`src/rtl/fmap_pkg.sv`:
```
`default_nettype none
// ============================================================================
//  Module      : fmap_pkg
//  Description : Shared defaults, FSM encoding and FIFO sizing for the
//                feature-map stream reader.
//  Revision    : 1.0  initial release
// ============================================================================
package fmap_pkg;

   localparam int FMAP_DATA_WIDTH = 16;
   localparam int FMAP_ADDR_WIDTH = 10;

   // Skid FIFO holds at most two words; the count needs to represent 0..2.
   localparam int FIFO_DEPTH      = 2;
   localparam int FIFO_CNT_W      = 2;

   typedef enum logic [1:0] {
      ST_IDLE  = 2'd0,
      ST_READ  = 2'd1,
      ST_DRAIN = 2'd2,
      ST_DONE  = 2'd3
   } fmap_state_t;

endpackage
`default_nettype wire

```
`src/rtl/fmap_skid_fifo.sv`:
```
`default_nettype none
// ============================================================================
//  Module      : fmap_skid_fifo
//  Description : Two-entry first-word-fall-through FIFO absorbing RAM read
//                latency. Callers never push when full or pop when empty.
//  Revision    : 1.0  initial release
// ============================================================================
module fmap_skid_fifo
   import fmap_pkg::*;
#(
   parameter int DATA_WIDTH = FMAP_DATA_WIDTH
) (
   input  logic                  clock,
   input  logic                  reset,
   input  logic                  push,
   input  logic [DATA_WIDTH-1:0] push_data,
   input  logic                  pop,
   output logic [DATA_WIDTH-1:0] head_data,
   output logic [FIFO_CNT_W-1:0] count
);

   logic [DATA_WIDTH-1:0] mem [FIFO_DEPTH];
   logic                  wr_ptr;
   logic                  rd_ptr;

   // Storage, pointers and occupancy; simultaneous push and pop keep the count.
   always_ff @(posedge clock or negedge reset) begin
      if (!reset) begin
         for (int i = 0; i < FIFO_DEPTH; i++) begin
            mem[i] <= '0;
         end
         wr_ptr <= 1'b0;
         rd_ptr <= 1'b0;
         count  <= '0;
      end else begin
         if (push) begin
            mem[wr_ptr] <= push_data;
            wr_ptr      <= ~wr_ptr;
         end
         if (pop) begin
            rd_ptr <= ~rd_ptr;
         end
         case ({push, pop})
            2'b10:   count <= count + FIFO_CNT_W'(1);
            2'b01:   count <= count - FIFO_CNT_W'(1);
            default: count <= count;
         endcase
      end
   end

   assign head_data = mem[rd_ptr];

endmodule
`default_nettype wire

```
`src/rtl/fmap_stream_reader.sv`:
```
`default_nettype none
// ============================================================================
//  Module      : fmap_stream_reader
//  Description : Drains a finished feature map from RAM port B in address
//                order and hands it to the next layer over valid/ready.
//  Revision    : 1.0  initial release
// ============================================================================
module fmap_stream_reader
   import fmap_pkg::*;
#(
   parameter int DATA_WIDTH      = FMAP_DATA_WIDTH,
   parameter int POOL_ADDR_WIDTH = FMAP_ADDR_WIDTH,
   parameter int FMAP_WORDS      = 784,
   parameter int RAM_LATENCY     = 1
) (
   input  logic                       clock,
   input  logic                       reset,
   input  logic                       start,
   input  logic [DATA_WIDTH-1:0]      ram_q,
   output logic                       ram_rden_b,
   output logic                       ram_wren_b,
   output logic [POOL_ADDR_WIDTH-1:0] ram_address_b,
   output logic [DATA_WIDTH-1:0]      out_data,
   output logic                       out_valid,
   input  logic                       out_ready,
   output logic                       busy,
   output logic                       done
);

   // One extra bit so a map filling the whole RAM does not wrap the counters.
   localparam int             CW        = POOL_ADDR_WIDTH + 1;
   localparam logic [CW-1:0]  LAST_ADDR = CW'(FMAP_WORDS - 1);
   localparam logic [CW-1:0]  TOTAL     = CW'(FMAP_WORDS);

   fmap_state_t               state;
   logic [CW-1:0]             rd_addr;
   logic [CW-1:0]             sent_cnt;
   logic [RAM_LATENCY-1:0]    issue_sr;
   logic [2:0]                inflight;
   logic [2:0]                occupancy;
   logic [FIFO_CNT_W-1:0]     fifo_count;
   logic                      push;
   logic                      pop;
   logic                      issue;

   assign out_valid = (fifo_count != '0);
   assign pop       = out_valid & out_ready;
   assign push      = issue_sr[RAM_LATENCY-1];

   // Count reads still travelling through the RAM pipeline.
   always_comb begin
      inflight = '0;
      for (int i = 0; i < RAM_LATENCY; i++) begin
         inflight = inflight + {2'b00, issue_sr[i]};
      end
   end

   // A new read is allowed only if its word is guaranteed a FIFO slot on arrival.
   assign occupancy     = {1'b0, fifo_count} + inflight - {2'b00, pop};
   assign issue         = (state == ST_READ) && (occupancy < 3'd2);
   assign ram_rden_b    = issue;
   assign ram_wren_b    = 1'b0;
   assign ram_address_b = rd_addr[POOL_ADDR_WIDTH-1:0];

   generate
      if (RAM_LATENCY == 1) begin : g_lat1
         // Single-stage issue tracker: flag lines up with ram_q one cycle later.
         always_ff @(posedge clock or negedge reset) begin
            if (!reset) issue_sr <= '0;
            else        issue_sr <= issue;
         end
      end else begin : g_latn
         // Multi-stage issue tracker matching the RAM pipeline depth.
         always_ff @(posedge clock or negedge reset) begin
            if (!reset) issue_sr <= '0;
            else        issue_sr <= {issue_sr[RAM_LATENCY-2:0], issue};
         end
      end
   endgenerate

   fmap_skid_fifo #(
      .DATA_WIDTH (DATA_WIDTH)
   ) u_fifo (
      .clock     (clock),
      .reset     (reset),
      .push      (push),
      .push_data (ram_q),
      .pop       (pop),
      .head_data (out_data),
      .count     (fifo_count)
   );

   // Control FSM with address/pop counters and registered busy/done.
   always_ff @(posedge clock or negedge reset) begin
      if (!reset) begin
         state    <= ST_IDLE;
         rd_addr  <= '0;
         sent_cnt <= '0;
         busy     <= 1'b0;
         done     <= 1'b0;
      end else begin
         if (issue) rd_addr  <= rd_addr + CW'(1);
         if (pop)   sent_cnt <= sent_cnt + CW'(1);
         case (state)
            ST_IDLE: begin
               done <= 1'b0;
               if (start) begin
                  state    <= ST_READ;
                  rd_addr  <= '0;
                  sent_cnt <= '0;
                  busy     <= 1'b1;
               end
            end
            ST_READ: begin
               if (issue && (rd_addr == LAST_ADDR)) state <= ST_DRAIN;
            end
            ST_DRAIN: begin
               if (pop && ((sent_cnt + CW'(1)) == TOTAL)) begin
                  state <= ST_DONE;
                  busy  <= 1'b0;
                  done  <= 1'b1;
               end
            end
            ST_DONE: begin
               done  <= 1'b0;
               state <= ST_IDLE;
            end
            default: state <= ST_IDLE;
         endcase
      end
   end

endmodule
`default_nettype wire

```
`config.mk`:
```
export PLATFORM = ihp-sg13g2
export DESIGN_NAME = fmap_stream_reader
export DESIGN_NICKNAME = d
export VERILOG_FILES = /design/src/rtl/fmap_pkg.sv /design/src/rtl/fmap_skid_fifo.sv /design/src/rtl/fmap_stream_reader.sv
export SDC_FILE = /design/constraint.sdc
export NUM_CORES = 1
export LEC_CHECK = 0
export BUFFER_PORTS_ARGS = -buffer_cell sg13g2_buf_2
export CAP_MARGIN = 20
export CORE_MARGIN = 17
export CORE_UTILIZATION = 45
export CTS_BUF_LIST = sg13g2_buf_8
export DETAILED_ROUTE_END_ITERATION = 8
export PLACE_DENSITY = 0.64
export SLEW_MARGIN = 20
export SYNTH_ARGS = -nofsm -noshare
export SYNTH_HDL_FRONTEND = slang
export SYNTH_HIERARCHICAL = 1
export SYNTH_SLANG_ARGS = --single-unit
```
`constraint.sdc`:
```
create_clock -name clock -period 1.6 [get_ports clock]
set_clock_uncertainty 0.15 [all_clocks]
set_input_delay 0 -clock clock [delete_from_list [all_inputs] [get_ports clock]]
set_output_delay 0 -clock clock [all_outputs]
set_load 0.005 [all_outputs]
```
==> qor.csv, run 1 <==
metric,value,unit
r2r_slack,270,ps
synth_top_area_cell,dfrbpq_1,
grt-ovfl-total,0,
fin_tns_setup,0,ps
coreArea,11680,sq um
whs_endpoint,sent_cnt[8]$_DFF_PN0_,
grt_setup_unrepaired,no,
io_pins,51,
grt_max_degree,17,
synthTopCellsByArea,"dfrbpq_1, mux2_1, nor2_1",
ant_nets,0,
ys_ff_latch,63,
dpl.hpwl,6261,um
timing.hold.ws,39.26,ps
syn_nets,286,
avgSynthCellArea,20.89,sq um
crit_chain,nor2b_1 -> nor2_1 -> o21ai_1 -> buf_1 -> or3_1 -> a21oi_1,
final.period_utilization,83.44,%
critPathTopFamily,simple AND/OR/NAND/NOR gates,
slew_headroom,88.45,%
synthToLayoutAreaGrowth,19.78,%
grt_pass1_vias,2352,
endpoint_kind,flip-flop,
holdPathStages,5,
grt_first_pass_wirelength,14260,um
path_clk_slew,30,ps
synth.distinct_cells,35,
synth_top_area_share,55.53,%
worst_hold_path_type,input port to flip-flop,
tightest_slew,289.7,ps
r2r_end,rd_addr[3]$_DFF_PN0_,
ir_worst_vdd,6.220,mV
crit_buf_inv,1,
hold_viol,0,
r2r-start,issue_sr$_DFF_PN0_,
postRouteWirelength,8573,um
numCtsBuffers,17,
htreeDepth,4,
place.gp.congestion,0.4811,
cp_data_required_time,1550,ps
die_h,145.1,um
syn-cell-area,5558,sq um
path_depth,6,
fillers,621,
multi_input_area,2177,sq um
cts-root-buf,buf_8,
synthesis.instances,266,
crit_fanout,8,
max_stage_delay,270,ps
clk_path_buf_depth,2,
seq_area_frac_synth,55.53,%
synthTopCellsByCount,"dfrbpq_1, mux2_1, nor2_1",
slew_violations,0,
power_density,935.1,nW/um^2
clock_sinks,63,
drt_iter0_drc,99,
via_per_inst,5.904,
drive_gt1_share,23.66,%
dr.pass1.iters,4,
row_count,28,
min-delay-start,out_ready,
crit_slowest_cell,o21ai_1,
yosysWarnings,4,
dpl.cell_count,319,
fin_cells,355,
start_util,47.56,%
wl_per_cell,24.15,um
cts_tree,done,
grt_usage,6.050,%
die_area,21060,sq um
num_antenna_cells,0,
drv_fanout,1,
ys.flop_type,dfrbpq_1,
antenna_found_initial,0,
min_period,1335,ps
seq_area,3086,sq um
violations,max-fanout violations,
cp_data_arrival_time,1290,ps
p_leak,0.3590,uW
timing.reg2reg.worst_path_depth,6,
nWellTaps,0,
port_buffers,49,
fmax,749.1,MHz
clk_latency,220,ps
cts_resized,0,
die_w,145.1,um
status,"complete, but fails checks",
synth_most_common_cell,dfrbpq_1,
drc_errors,0,
num_vias,2096,
postLayoutCoreUtil,56.97,%
startpoint_type,flip-flop,
drv_cap,0,
setup-violations-final,0,
nNetsFinal,376,
path_class,flip-flop to flip-flop,
cells by family after synthesis:
group,share of synthesized area (%)
flip-flops,55.53
multiplexers,16.85
XOR/XNOR,4.962
buffers and inverters,5.158
AND/OR/NAND/NOR,14.14
AO/OA/AOI/OAI,3.231
other,0.1306
cell usage in the layout (no fill, tap or decap), types with 5 or more instances in the layout:
cell type      synthesis  layout
dlygate4sd3_1          0      18
nor2_1                24      24
buf_1                 12      20
xor2_1                 7       7
buf_2                  1      51
o21ai_1               12      12
dfrbpq_1              63      63
inv_1                 10      11
nand2_1               12      12
mux2_2                 6       6
nor2b_1                7       7
xnor2_1               12      12
nand3_1                8       8
buf_8                  2      18
mux2_1                45      45
a21oi_1                5       5
metal layers:
layer | global-route usage [%] | vias to the layer above | routed length [um]
Metal5 | 0 | - | 0
Metal2 | 14.17 | 949 | 4339
Metal3 | 10.38 | 22 | 4097
Metal1 | - | 1125 | -
Metal4 | 0.08720 | 0 | 136
sequential cells by signal, indices dropped and copies added (netlist names):
signal	count
state	2
sent_cnt	11
issue_sr	1
u_fifo/mem	32
u_fifo/count	2
done	1
u_fifo/rd_ptr	1
u_fifo/wr_ptr	1
rd_addr	11
busy	1
final cells by class:
cell class	instances	area share, %
repair buffers	90	13.90
multi-input cells	173	32.71
flip-flops and latches	63	46.36
clock inverters	1	0.08177
tie cells	1	0.1090
clock buffers	17	6.023
inverters	10	0.8177
report_power, final:
| part | switching [uW] | internal (uW) | total, uW |
|---|---|---|---|
| combinational | 669 | 1060 | 1730 |
| clock | 426 | 772 | 1200 |
| sequential | 276 | 3020 | 3290 |
worst register-to-register path, stage delays in order, from the launching register on:
cell and delay [ps]:
dfrbpq_1 180, nor2b_1 120, nor2_1 80, o21ai_1 270
buf_1 220, or3_1 130, a21oi_1 50
per-stage QoR:
step	total power, uW	cell area (sq um)	setup slack (ps)
6_report	6225	6657	265.0
5_1_grt	6563	6657	146.1
4_1_cts	6285	6657	274.5
3_5_place_dp	5038	5957	288.5
3_3_place_gp	5015	5957	300.3
2_1_floorplan	4572	5558	392.4
timing repair:
| action | in CTS | in global routing |
|---|---|---|
| hold buffers | 18 | 0 |
| hold endpoints to repair | 42 | 0 |
| setup buffers | 0 | 0 |
worst max path at each step:
stage / slack, ps / to / start
2_1_floorplan: 390 / rd_addr[3]$_DFF_PN0_ / issue_sr$_DFF_PN0_
3_5_place_dp: 290 / rd_addr[6]$_DFF_PN0_ / issue_sr$_DFF_PN0_
6_report: 270 / rd_addr[3]$_DFF_PN0_ / issue_sr$_DFF_PN0_
5_1_grt: 150 / rd_addr[2]$_DFF_PN0_ / issue_sr$_DFF_PN0_
3_3_place_gp: 300 / rd_addr[2]$_DFF_PN0_ / issue_sr$_DFF_PN0_
4_1_cts: 270 / rd_addr[2]$_DFF_PN0_ / issue_sr$_DFF_PN0_
Power figures use the tool's default switching activity.
==> inputs of run 2 (changes only) <==
clock period = 1.3 ns   (was 1.6 ns; I/O delays follow)
==> qor.csv, run 2 (synthesis gave the netlist of run 1 again) <==
metric,value,unit
path_class,flip-flop to flip-flop,
dr.pass1.iters,4,
p_leak,0.3547,uW
slew_violations,0,
grt_first_pass_wirelength,14530,um
setup-violations-final,0,
place.gp.congestion,0.4799,
ir_worst_vdd,39.58,mV
r2r_slack,70,ps
num_antenna_cells,0,
power_density,1138,nW/um^2
postRouteWirelength,8979,um
port_buffers,49,
row_count,28,
via_per_inst,5.750,
drv_cap,0,
path_clk_slew,30,ps
grt_setup_unrepaired,yes,
grt_util_metal4,0,%
die_area,21060,sq um
nWellTaps,0,
fillers,592,
io_pins,51,
reg_top3,"u_fifo/mem (32), rd_addr (11), sent_cnt (11)",
slew_headroom,89.12,%
clk_path_buf_depth,2,
crit_fanout,4,
final.period_utilization,94.44,%
top_usage_layer,Metal2,
die_h,145.1,um
mostFrequentLayoutCells,"dfrbpq_1, buf_2, mux2_1",
tightest_slew,272.9,ps
grt_usage,6.050,%
totalPowerFinal,7779,uW
r2r-start,rd_addr[2]$_DFF_PN0_,
fin_tns_setup,0,ps
num_vias,2139,
min-delay-start,out_ready,
largest-register,u_fifo/mem,
cts-root-buf,buf_8,
drv_fanout,1,
use_metal2,14.91,%
synthToLayoutAreaGrowth,22.98,%
coreArea,11680,sq um
numCtsBuffers,17,
htreeDepth,4,
drt_iter0_drc,163,
final_cell_area,6835,sq um
dpl_cell_area,6086,sq um
endpoint_kind,flip-flop,
min_period,1228,ps
dpl.hpwl,6555,um
cp_data_required_time,1250,ps
final_common_cell,dfrbpq_1,
grt-ovfl-total,0,
violations,max-fanout violations,
nNetsFinal,393,
antenna_found_initial,0,
crit_chain,buf_1 -> nand4_1 -> nor4_2 -> o21ai_1 -> xnor2_1 -> nor2b_1,
largest_reg_flops,32,
cts_tree,done,
whs_endpoint,state[0]$_DFFE_PN0P_,
grt_pass1_vias,2353,
max_stage_delay,210,ps
postLayoutCoreUtil,58.49,%
start_util,47.56,%
drive_gt1_share,25.00,%
holdPathStages,6,
cp_data_arrival_time,1180,ps
clock_sinks,63,
clk_latency,220,ps
startpoint_type,flip-flop,
drc_errors,0,
die_w,145.1,um
crit_path_start,rd_addr[2]$_DFF_PN0_,
crit_slowest_cell,nand4_1,
grt_max_degree,17,
r2r_end,rd_addr[9]$_DFF_PN0_,
ant_nets,0,
metal3_usage,9.890,%
worst_hold_path_type,input port to flip-flop,
hold_viol,0,
timing.reg2reg.worst_path_depth,6,
wl_per_cell,24.14,um
fmax,814.6,MHz
status,"complete, but fails checks",
## run 2: where the power goes
part / internal [uW] / total (uW) / switching [uW]
combinational: 1380 / 2250 / 878
clock: 950 / 1480 / 525
sequential: 3720 / 4050 / 335
total: 6040 / 7780 / 1740
## run 2: critical path, delay by kind of cell (launching register included)
kind	cells	cell delay, ps
AO/OA/AOI/OAI	1	90
XOR/XNOR	1	80
buffers and inverters	1	110
flip-flops	1	180
AND/OR/NAND/NOR	3	500
## run 2: worst max path at each step
stage / end / slack, ps / depth (start not counted)
detailed placement: rd_addr[10]$_DFF_PN0_ / 40 / 5
floorplan: rd_addr[3]$_DFF_PN0_ / 90 / 6
global placement: rd_addr[10]$_DFF_PN0_ / 50 / 5
finish: rd_addr[9]$_DFF_PN0_ / 70 / 6
global route: sent_cnt[10]$_DFF_PN0_ / -20 / 5
CTS: rd_addr[10]$_DFF_PN0_ / 30 / 5
## run 2: what timing repair did
item	in CTS	in global routing
hold buffers	18	0
endpoints found under the hold margin	40	0
gates resized for setup	0	2
setup buffers	0	5
endpoints found under the setup margin	0	12
## run 2: layout make-up
type	instances	area (sq um)	share of cell area, %
repair buffers	107	1090	15.95
multi-input cells	173	2188	32.01
flip-flops and latches	63	3088	45.18
clock inverters	1	5.443	0.07964
clock buffers	17	401.0	5.867
tie cells	1	7.258	0.1062
inverters	10	54.43	0.7964
## run 2: per-layer routing
layer	share of wire [%]	wire [um]	vias up
Metal3	46	4105	19
Metal2	54	4824	954
Metal4	0.55	49	0
Metal1	-	-	1166
Metal5	0	0	-
## run 2: metrics by stage
step / hold slack [ps] / instances / setup WS [ps]
6_report: 20.98 / 372 / 72.34
5_1_grt: 40.71 / 372 / -22.61
4_1_cts: 13.90 / 367 / 25.43
3_5_place_dp: 50.17 / 331 / 40.29
3_3_place_gp: 47.04 / 331 / 49.31
2_1_floorplan: -52.99 / 266 / 92.37
==> inputs of run 3 (changes only) <==
CAP_MARGIN = unset   (was 20)
SYNTH_HIERARCHICAL = unset   (was 1)
==> qor.csv, run 3 <==
metric,value,unit
power_frac_clock,34.9,%
fmax,833.5,MHz
pwr-share-comb,2.7,%
syn_nets,274,
seq_power_share,62.5,%
path_class,flip-flop to flip-flop,
grt_usage,6.105,%
htreeDepth,4,
mostFrequentLayoutCells,"dfrbpq_1, buf_2, mux2_1",
drive_gt1_share,23.53,%
synthToLayoutAreaGrowth,24.72,%
synth_top_area_share,58.00,%
synth.distinct_cells,28,
cp_data_arrival_time,1140,ps
grt_first_pass_wirelength,13810,um
clock_sinks,63,
setup-violations-final,0,
ant_nets,0,
num_vias,2062,
p_switching,574.7,uW
final_common_cell,dfrbpq_1,
drt_iter0_drc,88,
syn-cell-area,5322,sq um
p_leak,0.3479,uW
worst_hold_path_type,flip-flop to flip-flop,
dpl_cell_area,5873,sq um
dr_wl_metal3,3985,um
start_util,46.56,%
wl_metal4,35,um
grt_pass1_vias,2288,
postRouteWirelength,8373,um
die_w,142.7,um
reg_top3,"u_fifo.mem (32), rd_addr (11), sent_cnt (11)",
power_density,634.8,nW/um^2
ys_ff_latch,63,
drc_errors,0,
die_h,142.7,um
violations,max-fanout violations,
fin_tns_setup,0,ps
grt_max_degree,17,
antenna_found_initial,0,
grt-ovfl-total,0,
crit_fanout,5,
numCtsBuffers,17,
synthTopCellsByCount,"dfrbpq_1, mux2_1, o21ai_1",
wl_metal2,4352,um
nNetsFinal,378,
final_cell_area,6637,sq um
slew_violations,0,
row_count,28,
tightest_slew,244.1,ps
power.share.switching,13.64,%
port_buffers,49,
cts-root-buf,buf_8,
dpl.hpwl,6226,um
io_pins,51,
clk_path_buf_depth,2,
drv_cap,0,
wl_per_cell,23.45,um
synth_top_area_cell,dfrbpq_1,
min_period,1200,ps
ir_worst_vdd,5.874,mV
yosysWarnings,1,
status,"complete, but fails checks",
largest-register,u_fifo.mem,
path_clk_slew,30,ps
ys.flop_type,dfrbpq_1,
avgSynthCellArea,20.95,sq um
p_int,3638,uW
drv_fanout,1,
synthesis.instances,254,
cts_tree,done,
grt_setup_unrepaired,yes,
num_antenna_cells,0,
clk_latency,220,ps
totalPowerFinal,4213,uW
synthTopCellsByArea,"dfrbpq_1, mux2_1, o21ai_1",
coreArea,11430,sq um
cp_data_required_time,1240,ps
synth_most_common_cell,dfrbpq_1,
dr.pass1.iters,4,
die_area,20380,sq um
nWellTaps,0,
endpoint_kind,flip-flop,
final.period_utilization,92.29,%
largest_reg_flops,32,
seq_area_frac_synth,58.00,%
place.gp.congestion,0.4867,
startpoint_type,flip-flop,
via_per_inst,5.776,
hold_viol,0,
slew_headroom,90.26,%
## run 3: per-layer routing
layer	global-route usage, %	vias to the layer above	part of all wire [%]
Metal3	10.62	7	48
Metal5	0	-	0
Metal2	14.16	928	52
Metal1	-	1127	-
Metal4	0	0	0.42
## run 3: layout make-up
cell class	instances	area (sq um)
Clock inverter	1	5.443
Timing Repair Buffer	105	1069
Sequential cell	63	3086
Tie cell	1	7.258
Clock buffer	17	401.0
Fill cell	587	4794
Multi-Input combinational cell	160	2014
Inverter	10	54.43
## run 3: cells by family (layout without fill, tap and decap cells)
family | Yosys count | in the layout | synth area share, %
xor+xnor | 16 | 16 | 4.364
buf+inv | 30 | 133 | 4.023
compound gates | 29 | 29 | 5.148
other cells | 1 | 1 | 0.1364
mux | 49 | 49 | 16.71
simple gates | 66 | 66 | 11.63
flops | 63 | 63 | 58.00
## run 3: worst max-delay path, cell delays in order (launching register included)
cell	delay (ps)
dfrbpq_1	220
nand3_1	160
nor4_2	140
o21ai_1	100
buf_2	110
or3_1	130
a21oi_1	80
## run 3: power groups by stage
stage          combinational (uW)  sequential [uW]  clock [uW]
3_3_place_gp                 76.7             2650           0
5_1_grt                       124             2630        1580
2_1_floorplan                19.2             2650           0
6_report                      112             2630        1470
3_5_place_dp                 77.8             2650           0
4_1_cts                       113             2630        1490
## run 3: timing repair
item / CTS / global route
setup buffers: 0 / 4
hold endpoints to repair: 41 / 0
hold buffers: 19 / 0
gates resized for setup: 0 / 2
setup endpoints to repair: 0 / 9
## run 3: final timing paths
kind	start	endpoint	depth (start not counted)	slack (ps)
worst max-delay path	rd_addr[6]$_DFF_PN0_	rd_addr[9]$_DFF_PN0_	6	100
worst min-delay path	u_fifo.wr_ptr$_DFFE_PN0P_	u_fifo.wr_ptr$_DFFE_PN0P_	1	140
worst max register to register	rd_addr[6]$_DFF_PN0_	rd_addr[9]$_DFF_PN0_	6	100
worst min register to register	u_fifo.wr_ptr$_DFFE_PN0P_	u_fifo.wr_ptr$_DFFE_PN0P_	1	140
max in group asynchronous	reset	u_fifo.mem[11]$_DFFE_PN0P_	4	340
min in group asynchronous	reset	sent_cnt[5]$_DFF_PN0_	2	230
## run 3: stage by stage
step,hold slack (ps),util [%],cells,setup slack (ps)
final,138.6,58.06,357,100.2
after global placement,49.04,51.38,316,108.5
after floorplan,-52.99,-,254,117.4
after detailed placement,50.84,51.38,316,63.59
after CTS,138.8,57.65,353,33.78
after global routing,162.9,58.06,357,-12.88
